**src/rtl/scan_pkg.sv**
```systemverilog
// Shared defaults and state encoding for the scan sequencer and its helper.
package scan_pkg;

  localparam int SEL_W_DEF   = 4;
  localparam int DWELL_W_DEF = 16;
  localparam int NUM_POS     = 2 ** SEL_W_DEF;

  typedef enum logic {
    IDLE = 1'b0,
    RUN  = 1'b1
  } state_e;

endpackage

```
**src/rtl/scan_next_finder.sv**
```systemverilog
// Combinational search over the position mask: next enabled index after the
// current one (wrapping to the first), plus first/final enabled index <= last_sel.
module scan_next_finder
  import scan_pkg::*;
#(
  parameter int SEL_W = SEL_W_DEF
) (
  input  logic [SEL_W-1:0]      cur_idx_i,
  input  logic [2**SEL_W-1:0]   mask_i,
  input  logic [SEL_W-1:0]      last_sel_i,
  output logic [SEL_W-1:0]      next_idx_o,
  output logic [SEL_W-1:0]      first_idx_o,
  output logic [SEL_W-1:0]      final_idx_o,
  output logic                  none_enabled_o
);

  localparam int NUM = 2 ** SEL_W;

  logic             found_next_s;
  logic [SEL_W-1:0] idx_s;

  // Ascending scan: first hit sets first_idx, last hit sets final_idx.
  always_comb begin
    next_idx_o     = '0;
    first_idx_o    = '0;
    final_idx_o    = '0;
    none_enabled_o = 1'b1;
    found_next_s   = 1'b0;
    idx_s          = '0;
    for (int i = 0; i < NUM; i++) begin
      idx_s = SEL_W'(i);
      if (mask_i[i] && (idx_s <= last_sel_i)) begin
        if (none_enabled_o) begin
          first_idx_o    = idx_s;
          none_enabled_o = 1'b0;
        end else begin
          none_enabled_o = 1'b0;
        end
        final_idx_o = idx_s;
        if (!found_next_s && (idx_s > cur_idx_i)) begin
          next_idx_o   = idx_s;
          found_next_s = 1'b1;
        end else begin
          found_next_s = found_next_s;
        end
      end else begin
        found_next_s = found_next_s;
      end
    end
    if (!found_next_s) begin
      next_idx_o = first_idx_o;
    end else begin
      next_idx_o = next_idx_o;
    end
  end

endmodule

```
**src/rtl/scan_sequencer.sv**
```systemverilog
// Select-code sequencer for a one-hot decoder: dwell-timed stepping through
// positions, single or continuous frames. Optional SCAN_MASK_EN skips masked positions.
module scan_sequencer
  import scan_pkg::*;
#(
  parameter int SEL_W   = SEL_W_DEF,
  parameter int DWELL_W = DWELL_W_DEF
) (
  input  logic                 clk,
  input  logic                 rst,
  input  logic                 start,
  input  logic                 stop,
  input  logic                 continuous,
  input  logic [DWELL_W-1:0]   dwell,
  input  logic [SEL_W-1:0]     last_sel,
  input  logic [2**SEL_W-1:0]  mask,
  output logic [SEL_W-1:0]     select,
  output logic                 sel_valid,
  output logic                 step,
  output logic                 frame_done,
  output logic                 busy
);

  state_e             state_q, state_d;
  logic [SEL_W-1:0]   select_q, select_d;
  logic [DWELL_W-1:0] cnt_q, cnt_d;
  logic               step_q, step_d;
  logic [DWELL_W-1:0] dwell_lat_q, dwell_lat_d;
  logic [SEL_W-1:0]   last_lat_q, last_lat_d;
  logic               cont_lat_q, cont_lat_d;

  logic [SEL_W-1:0]   next_s;
  logic [SEL_W-1:0]   first_s;
  logic [SEL_W-1:0]   final_s;
  logic               none_en_s;

`ifdef SCAN_MASK_EN
  logic [2**SEL_W-1:0] mask_lat_q, mask_lat_d;
  logic [2**SEL_W-1:0] fnd_mask_s;
  logic [SEL_W-1:0]    fnd_last_s;

  // In IDLE the finder looks at the live inputs so start can pick the first position.
  assign fnd_mask_s = (state_q == IDLE) ? mask     : mask_lat_q;
  assign fnd_last_s = (state_q == IDLE) ? last_sel : last_lat_q;

  scan_next_finder #(
    .SEL_W (SEL_W)
  ) u_finder (
    .cur_idx_i      (select_q),
    .mask_i         (fnd_mask_s),
    .last_sel_i     (fnd_last_s),
    .next_idx_o     (next_s),
    .first_idx_o    (first_s),
    .final_idx_o    (final_s),
    .none_enabled_o (none_en_s)
  );
`else
  logic mask_unused_s;

  assign mask_unused_s = ^mask;
  assign next_s        = select_q + SEL_W'(1);
  assign first_s       = '0;
  assign final_s       = last_lat_q;
  assign none_en_s     = 1'b0;
`endif

  // Next-state and datapath for the IDLE/RUN controller.
  always_comb begin
    state_d     = state_q;
    select_d    = select_q;
    cnt_d       = cnt_q;
    step_d      = 1'b0;
    dwell_lat_d = dwell_lat_q;
    last_lat_d  = last_lat_q;
    cont_lat_d  = cont_lat_q;
`ifdef SCAN_MASK_EN
    mask_lat_d  = mask_lat_q;
`endif
    case (state_q)
      IDLE: begin
        select_d = '0;
        cnt_d    = '0;
        if (start && !stop && !none_en_s) begin
          state_d     = RUN;
          select_d    = first_s;
          step_d      = 1'b1;
          dwell_lat_d = dwell;
          last_lat_d  = last_sel;
          cont_lat_d  = continuous;
`ifdef SCAN_MASK_EN
          mask_lat_d  = mask;
`endif
        end else begin
          state_d = IDLE;
        end
      end
      RUN: begin
        if (stop) begin
          state_d  = IDLE;
          select_d = '0;
          cnt_d    = '0;
        end else if (cnt_q == dwell_lat_q) begin
          cnt_d = '0;
          if (select_q != final_s) begin
            select_d = next_s;
            step_d   = 1'b1;
          end else if (cont_lat_q) begin
            select_d = first_s;
            step_d   = 1'b1;
          end else begin
            state_d  = IDLE;
            select_d = '0;
          end
        end else begin
          cnt_d = cnt_q + DWELL_W'(1);
        end
      end
      default: begin
        state_d  = IDLE;
        select_d = '0;
        cnt_d    = '0;
      end
    endcase
  end

  // State, position, dwell counter and start-time configuration registers.
  always_ff @(posedge clk) begin
    if (rst) begin
      state_q     <= IDLE;
      select_q    <= '0;
      cnt_q       <= '0;
      step_q      <= 1'b0;
      dwell_lat_q <= '0;
      last_lat_q  <= '0;
      cont_lat_q  <= 1'b0;
`ifdef SCAN_MASK_EN
      mask_lat_q  <= '0;
`endif
    end else begin
      state_q     <= state_d;
      select_q    <= select_d;
      cnt_q       <= cnt_d;
      step_q      <= step_d;
      dwell_lat_q <= dwell_lat_d;
      last_lat_q  <= last_lat_d;
      cont_lat_q  <= cont_lat_d;
`ifdef SCAN_MASK_EN
      mask_lat_q  <= mask_lat_d;
`endif
    end
  end

  // frame_done depends only on registered state, so a coincident stop cannot suppress it.
  assign frame_done = (state_q == RUN) && (cnt_q == dwell_lat_q) && (select_q == final_s);
  assign select     = select_q;
  assign sel_valid  = (state_q == RUN);
  assign busy       = (state_q == RUN);
  assign step       = step_q;

endmodule
```
**config.mk**
```make
export PLATFORM = ihp-sg13g2
export DESIGN_NAME = scan_sequencer
export DESIGN_NICKNAME = d
export VERILOG_FILES = /design/src/rtl/scan_pkg.sv /design/src/rtl/scan_next_finder.sv /design/src/rtl/scan_sequencer.sv
export SDC_FILE = /design/constraint.sdc
export NUM_CORES = 1
export LEC_CHECK = 0
export BUFFER_PORTS_ARGS = -buffer_cell sg13g2_buf_2
export CAP_MARGIN = 10
export CORE_MARGIN = 17
export CORE_UTILIZATION = 40
export CTS_CLUSTER_DIAMETER = 120
export DETAILED_ROUTE_END_ITERATION = 16
export SLEW_MARGIN = 20
export SYNTH_ARGS = -nofsm -noshare
export SYNTH_HDL_FRONTEND = slang
export SYNTH_HIERARCHICAL = 1
export SYNTH_SLANG_ARGS = --single-unit
```
**constraint.sdc**
```tcl
create_clock -name clk -period 1.9 [get_ports clk]
set_clock_uncertainty 0.1 [all_clocks]
set_input_delay 0.285 -clock clk [delete_from_list [all_inputs] [get_ports clk]]
set_output_delay 0.285 -clock clk [all_outputs]
set_load 0.02 [all_outputs]
```
==> impl_metrics.tcl, run 1 <==
set metrics [dict create \
    holdBufCountCts 0 \
    tightest_slew_ns 0.2722 \
    drt_first_pass_iters 4 \
    routed_wl_um 6155 \
    portBuffers 32 \
    rsz0062_at_grt "false" \
    relSlewSlack_pct 89.14 \
    ys.flop_type "dfrbpq_1" \
    htree_levels 3 \
    start_util_pct 42.03 \
    p_total_w 0.001756 \
    grt_pass1_wl_um 10240 \
    yosysMostFrequentCell "nand2_1" \
    end_kind "primary output" \
    tns_ns 0 \
    finalCriticalPeriod_ns 1.721 \
    power.leakage_nw 301.2 \
    ys_seq_elements 43 \
    whs_ns 0.1274 \
    synth_top_area_share_pct 53.90 \
    synth_area_per_cell_um2 16.77 \
    num_vias 1585 \
    placementRows 25 \
    grt_usage_pct 5.213 \
    yosys.area.top_type "dfrbpq_1" \
    path_clk_slew_ns 0.04 \
    critPathMaxFanout 4 \
    ant_nets 0 \
    peakVddDrop_mv 2.594 \
    core-area_mm2 0.009299 \
    wl_per_cell_um 19.17 \
    post_cts.repair.setup_buffers 0 \
    synth_compound_area_share_pct 7.196 \
    drt_iter0_drc 73 \
    tap_cells 0 \
    yosysSeqAreaShare_pct 53.90 \
    cts_tree "built" \
    cap_violations 0 \
    syn2layout_area_growth_pct 19.17 \
    hp-class "in -> reg" \
    ys_warn_count 3 \
    synth_comb_area_leader "simple AND/OR/NAND/NOR gates" \
    fp.dieW_um 132.8 \
    synthMuxAreaShare_pct 0.4643 \
    dr_wl_metal4_um 74 \
    syn-instance-count 233 \
    syn-cell-area_mm2 0.003908 \
    clockBufferDepth 2 \
    antenna_found_initial 0 \
    setup_violations 0 \
    clock-sinks 43 \
    yosys-top-cells-area "dfrbpq_1, xor2_1, nand2_1" \
    grt_max_degree 9 \
    synth.distinct_cells 22 \
    route.metal3.wl_um 2506 \
    timing.final.crit_share_pct 90.56 \
    io_pins 49 \
    arrival_ns 1.34 \
    hpwl_um 4798 \
    slew_violations 0 \
    drive_gt1_share_pct 13.71 \
    hold_viol 0 \
    fill_cells 572 \
    detail_route.vias_per_cell 4.938 \
    die_h_um 132.8 \
    critPathMaxStageDelay_ns 0.23 \
    fanout_violations 0 \
    cp-start-kind "flop" \
    crit_type "reg -> out" \
    cts_resized 0 \
    status "complete, no violations" \
    metal2_length_um 3574 \
    numCtsBuffers 9 \
    drc 0 \
    max_freq_mhz 581.2 \
    worst_path_most_repeated_cell "buf_2" \
    clock-root-buffer "buf_4" \
    grt_pass1_vias 1681 \
    nets 359 \
    synthXorXnorAreaFrac_pct 13.00 \
    gp_congestion 0.5509 \
    crit_required_ns 1.51 \
    grt_overflow 0 \
    die_area_mm2 0.01765 \
    num_antenna_cells 0 \
    clkLatencyLatePin_ns 0.22 \
    yosys.area_share.simple_pct 22.47 \
    cp_cell_sequence "xor2_1 > nor4_1 > nand4_1 > buf_2 > nor2_1 > and2_1 > buf_2" \
    power.density_mw_per_mm2 377.0 \
    synth_common_cells "nand2_1, dfrbpq_1, xor2_1" \
    cp_slowest_cell "dfrbpq_1" \
]
[cells by family (layout without fill, tap and decap cells)]
family,after synthesis,after routing
AO/OA/AOI/OAI,31,31
flip-flops,43,43
AND/OR/NAND/NOR,107,107
XOR/XNOR,35,35
multiplexers,1,1
other,1,43
buffers and inverters,15,61
[report_power, final]
group | total (W) | switching, W | internal, W
sequential | 0.00126 | 0.0000105 | 0.00125
clock | 0.000383 | 0.000201 | 0.000182
combinational | 0.000113 | 0.0000638 | 0.0000490
[stage by stage]
step | util [%] | std cells | worst slack [ns] | area, um^2
2_1_floorplan | - | 275 | 0.5677 | 4213
3_3_place_gp | 48.29 | 306 | 0.3803 | 4491
3_5_place_dp | 48.29 | 306 | 0.3272 | 4491
5_1_grt | 50.09 | 321 | 0.004218 | 4658
4_1_cts | 49.99 | 320 | 0.1046 | 4648
6_report | 50.09 | 321 | 0.1793 | 4658
[metal layers]
metal   global-route usage [%]  share of wire (%)
Metal2                   13.78                 58
Metal3                   7.685                 41
Metal4                  0.1596                1.2
Metal5                       0                  0
[flip-flops by register name (all words and copies together) (netlist names)]
| signal | cells |
|---|---|
| final_s | 4 |
| busy | 1 |
| dwell_lat_q | 16 |
| cnt_q | 16 |
| cont_lat_q | 1 |
| select | 4 |
| step | 1 |
[cell type report]
class	count	area [um^2]	share of cell area (%)
flip-flops and latches	43	2107	45.23
multi-input cells	174	1686	36.19
clock inverters	5	27.22	0.5843
inverters	3	16.33	0.3506
repair buffers	44	379.2	8.142
clock buffers	9	130.6	2.805
tie cells	43	312.1	6.700
[worst max-delay path, delay by kind of cell (launching register included)]
kind          cells  cell delay, ns
simple gates      4            0.54
flops             1            0.23
buf+inv           2            0.22
xor+xnor          1            0.12
[layout by cell type, fill, tap and decap left out, types with 4 or more instances in the layout]
master / synthesis / layout
nand2_1: 49 / 49
dfrbpq_1: 43 / 43
xor2_1: 26 / 26
buf_2: 3 / 33
buf_1: 9 / 11
nor2_1: 23 / 23
o21ai_1: 9 / 9
nand4_1: 5 / 5
a21oi_1: 22 / 22
inv_1: 3 / 8
and2_1: 11 / 11
nor4_1: 4 / 4
nand3_1: 6 / 6
tiehi: 1 / 43
xnor2_1: 9 / 9
buf_4: 0 / 9
[worst paths after layout]
| kind | startpoint | to | slack [ns] | cells after the start |
|---|---|---|---|---|
| max | cnt_q[2]$_SDFF_PP0_ | frame_done | 0.18 | 7 |
| min | last_sel[2] | final_s[2]$_SDFFE_PP0P_ | 0.13 | 3 |
| max reg2reg | cnt_q[2]$_SDFF_PP0_ | cnt_q[6]$_SDFF_PP0_ | 0.40 | 8 |
| min reg2reg | final_s[2]$_SDFFE_PP0P_ | final_s[2]$_SDFFE_PP0P_ | 0.21 | 2 |
Power figures use the tool's default switching activity.
==> run 2: changes to the inputs <==
RECOVER_POWER = 25   (was not set)
clock period = 1.65 ns   (was 1.9 ns; I/O delays follow)
==> impl_metrics.tcl, run 2 (same netlist as run 1, synthesis figures left out) <==
set metrics [dict create \
    status "complete, no violations" \
    route.metal3.wl_um 2648 \
    arrival_ns 1.21 \
    die_area_mm2 0.01765 \
    critPathMaxStageDelay_ns 0.20 \
    placed_cell_area_mm2 0.004514 \
    fill_cells 568 \
    ant_nets 0 \
    finalCriticalPeriod_ns 1.556 \
    drc 0 \
    peakVddDrop_mv 5.264 \
    drt_iter0_drc 81 \
    max_freq_mhz 642.7 \
    path_clk_slew_ns 0.04 \
    critPathMaxFanout 2 \
    seqCellArea_mm2 0.002121 \
    io_pins 49 \
    hold_viol 0 \
    drt_first_pass_iters 4 \
    crit_type "reg -> out" \
    holdBufCountCts 0 \
    end_kind "primary output" \
    core-area_mm2 0.009299 \
    metal2_length_um 3740 \
    numCtsBuffers 9 \
    grt_overflow 0 \
    mostFrequentLayoutCell "nand2_1" \
    rsz0062_at_grt "true" \
    finalNonFillerCells 327 \
    clockBufferDepth 2 \
    cp_slowest_cell "dfrbpq_2" \
    grt_usage_pct 5.260 \
    clkLatencyLatePin_ns 0.23 \
    num_vias 1646 \
    slew_violations 0 \
    power.density_mw_per_mm2 427.4 \
    dr_wl_metal4_um 81 \
    top_regs "cnt_q x16, dwell_lat_q x16" \
    htree_levels 3 \
    clock-root-buffer "buf_4" \
    drive_gt1_share_pct 16.21 \
    grt_pass1_wl_um 10190 \
    syn2layout_area_growth_pct 22.05 \
    num_antenna_cells 0 \
    critPathBufInv 2 \
    fp.dieW_um 132.8 \
    routed_wl_um 6470 \
    hp-class "in -> reg" \
    nets 365 \
    relSlewSlack_pct 89.55 \
    antenna_found_initial 0 \
    die_h_um 132.8 \
    portBuffers 32 \
    crit_required_ns 1.30 \
    power.leakage_nw 295.8 \
    layout_common_cells "nand2_1, tiehi, dfrbpq_1" \
    detail_route.vias_per_cell 5.034 \
    cts_tree "built" \
    cp_cell_sequence "xor2_1 > nor4_2 > nand4_1 > buf_2 > nor2_2 > and2_1 > buf_8" \
    placementRows 25 \
    critical_path.top_delay_family "simple AND/OR/NAND/NOR gates" \
    multiInputGateArea_mm2 0.001733 \
    timing.final.crit_share_pct 94.29 \
    start_util_pct 42.03 \
    tightest_slew_ns 0.2619 \
    gp_congestion 0.5493 \
    dp.cells 309 \
    cap_violations 0 \
    grt_pass1_vias 1669 \
    setup_violations 0 \
    wl_per_cell_um 19.79 \
    cp-start-kind "flop" \
    clock-sinks 43 \
    hpwl_um 5022 \
    fanout_violations 0 \
    tap_cells 0 \
    postLayoutCellArea_mm2 0.004770 \
    grt_max_degree 9 \
]
run 2: what timing repair did:
item                                    CTS  global route
cloned                                    0             0
setup buffers                             1             3
hold endpoints to repair                  0             0
endpoints found under the setup margin    1             1
gates resized for setup                   3            11
pin swaps                                 2             4
run 2: worst reg2reg max path: cells and delay by family (launching register included):
family / cells / stage delay [ns]
and+or+nand+nor: 3 / 0.44
xor gates and xnor gates: 1 / 0.13
AOI/OAI and AO/OA: 1 / 0.11
buffers and inverters: 2 / 0.26
DFF: 1 / 0.20
run 2: report_power, final:
part	total (W)	internal, W	switching, W
clock network	0.000446	0.000209	0.000236
logic	0.000140	0.0000619	0.0000781
registers	0.00145	0.00144	0.0000126
run 2: final timing paths:
path	start	slack [ns]	depth (start not counted)	endpoint
setup / recovery	dwell_lat_q[2]$_SDFFE_PP0P_	0.09	7	frame_done
setup reg to reg	dwell_lat_q[2]$_SDFFE_PP0P_	0.28	7	select[1]$_SDFFE_PP0P_
hold / removal	dwell[2]	0.09	3	dwell_lat_q[2]$_SDFFE_PP0P_
hold reg to reg	cnt_q[0]$_SDFF_PP0_	0.20	1	cnt_q[0]$_SDFF_PP0_
run 2: metal layers:
| metal | share of wire [%] | global-route usage, % | vias up |
|---|---|---|---|
| Metal5 | 0 | 0 | - |
| Metal4 | 1.3 | 0 | 0 |
| Metal3 | 41 | 7.745 | 14 |
| Metal2 | 58 | 14.07 | 695 |
| Metal1 | - | - | 937 |
run 2: final cells by class:
cell class / count / area share (%)
sequential: 43 / 44.47
multi-input combinational: 174 / 36.33
timing repair buffer: 50 / 9.015
tie: 43 / 6.542
clock buffer: 9 / 2.739
clock inverter: 5 / 0.5706
inverter: 3 / 0.3423
run 2: through the flow:
step	worst slack (ns)	total power [W]	hold slack (ns)	utilization, %	setup TNS, ns
2_1_floorplan	0.3552	0.001550	0.1812	-	0
3_3_place_gp	0.1696	0.001595	0.1959	48.55	0
3_5_place_dp	0.1260	0.001598	0.2024	48.55	0
4_1_cts	0.003398	0.002049	0.07589	50.60	0
5_1_grt	-0.009787	0.002110	0.06709	51.30	-0.009787
6_report	0.09416	0.002039	0.08677	51.30	0
==> run 3: changes to the inputs <==
CORE_UTILIZATION = 55   (was 40)
PLACE_DENSITY = 0.82   (was not set)
==> impl_metrics.tcl, run 3 (same netlist as run 1, synthesis figures left out) <==
set metrics [dict create \
    status "complete, no violations" \
    cap_violations 0 \
    top_regs "cnt_q x16, dwell_lat_q x16" \
    num_antenna_cells 0 \
    layout_common_cells "nand2_1, tiehi, dfrbpq_1" \
    portBuffers 32 \
    path_clk_slew_ns 0.04 \
    drt_iter0_drc 78 \
    timing.final.crit_share_pct 95.81 \
    die_area_mm2 0.01399 \
    p_comb_share_pct 7.0 \
    power.density_mw_per_mm2 426.5 \
    setup_violations 0 \
    fp.dieW_um 118.3 \
    tightest_slew_ns 0.2708 \
    startpoint "cnt_q[11]$_SDFF_PP0_" \
    clockBufferDepth 2 \
    peakVddDrop_mv 3.814 \
    htree_levels 3 \
    drive_gt1_share_pct 15.74 \
    routed_wl_um 6135 \
    grt_usage_pct 6.463 \
    crit_required_ns 1.30 \
    cts_tree "built" \
    hp-class "in -> reg" \
    clock-sinks 43 \
    fin_util_pct 71.37 \
    numCtsBuffers 9 \
    cp-start-kind "flop" \
    p_sw_share_pct 15.69 \
    grt_pass1_vias 1651 \
    r2r-start "cnt_q[11]$_SDFF_PP0_" \
    drt_first_pass_iters 4 \
    antenna_found_initial 0 \
    r2r_slack_ns 0.23 \
    power_frac_seq_pct 71.5 \
    wl_per_cell_um 18.94 \
    grt_overflow 0 \
    clkLatencyLatePin_ns 0.23 \
    p_total_w 0.002030 \
    gp_congestion 0.5415 \
    core-area_mm2 0.006668 \
    clkPwrFrac_pct 21.5 \
    p_int_w 0.001711 \
    finalCriticalPeriod_ns 1.581 \
    num_vias 1610 \
    tap_cells 0 \
    rsz0062_at_grt "true" \
    mostFrequentLayoutCell "nand2_1" \
    crit_type "reg -> out" \
    nets 362 \
    end_kind "primary output" \
    hold_start "rst" \
    relSlewSlack_pct 89.20 \
    ant_nets 0 \
    hpwl_um 4737 \
    critPathMaxFanout 4 \
    start_util_pct 58.61 \
    hold_viol 0 \
    placementRows 21 \
    switchingPower_w 0.0003186 \
    drc 0 \
    detail_route.vias_per_cell 4.969 \
    clock-root-buffer "buf_4" \
    power.leakage_nw 141.9 \
    io_pins 49 \
    syn2layout_area_growth_pct 21.77 \
    grt_pass1_wl_um 9943 \
    whs_ns 0.07211 \
    fanout_violations 0 \
    max_freq_mhz 632.6 \
    arrival_ns 1.23 \
    grt_max_degree 9 \
    slew_violations 0 \
    die_h_um 118.3 \
]
run 3: cell types whose count changed in the layout (fill, tap and decap cells not counted):
cell / previous run / this run
and2_2: 0 / 1
buf_8: 1 / 2
dfrbpq_2: 8 / 3
and2_1: 11 / 10
dfrbpq_1: 35 / 40
buf_1: 21 / 16
buf_2: 28 / 29
run 3: layer usage:
layer	vias up	wire, um	GRT usage, %
Metal5	-	0	0
Metal2	664	3695	17.21
Metal1	926	-	-
Metal4	0	77	0
Metal3	20	2362	9.577
run 3: power groups by stage:
stage,registers (W),clock network [W],logic (W)
2_1_floorplan,0.00147,0,0.0000830
3_3_place_gp,0.00147,0,0.000124
3_5_place_dp,0.00147,0,0.000127
4_1_cts,0.00145,0.000453,0.000132
5_1_grt,0.00145,0.000493,0.000157
6_report,0.00145,0.000437,0.000141
run 3: layout make-up:
class                   instances  area, um^2
flip-flops and latches         43        2112
fillers                       311        1909
multi-input cells             174        1735
repair buffers                 47       426.4
tie cells                      43       312.1
clock buffers                   9       130.6
clock inverters                 5       27.22
inverters                       3       16.33
run 3: repair_timing:
item | in CTS | in global routing
setup buffers | 1 | 1
cloned | 0 | 0
endpoints found under the setup margin | 1 | 1
resized for setup | 1 | 9
pin swaps | 1 | 4
hold buffers | 0 | 0
run 3: path summary, 6_finish.rpt:
| kind | cells past startpoint | endpoint |
|---|---|---|
| setup / recovery | 7 | frame_done |
| hold / removal | 2 | final_s[3]$_SDFFE_PP0P_ |
| setup reg to reg | 8 | cnt_q[15]$_SDFF_PP0_ |
| hold reg to reg | 1 | cnt_q[0]$_SDFF_PP0_ |
run 3: per-stage QoR:
step / cells / cell area (um^2) / setup WS (ns) / TNS (ns)
2_1_floorplan: 275 / 4213 / 0.3552 / 0
3_3_place_gp: 308 / 4521 / 0.1991 / 0
3_5_place_dp: 308 / 4521 / 0.1870 / 0
4_1_cts: 323 / 4692 / 0.001995 / 0
5_1_grt: 324 / 4759 / -0.05480 / -0.05480
6_report: 324 / 4759 / 0.06921 / 0
run 3: critical path: stages (launching register included):
cell,delay [ns]
dfrbpq_2,0.20
xor2_1,0.13
nor4_2,0.17
nand4_1,0.13
buf_2,0.11
nor2_2,0.06
and2_2,0.12
buf_8,0.08
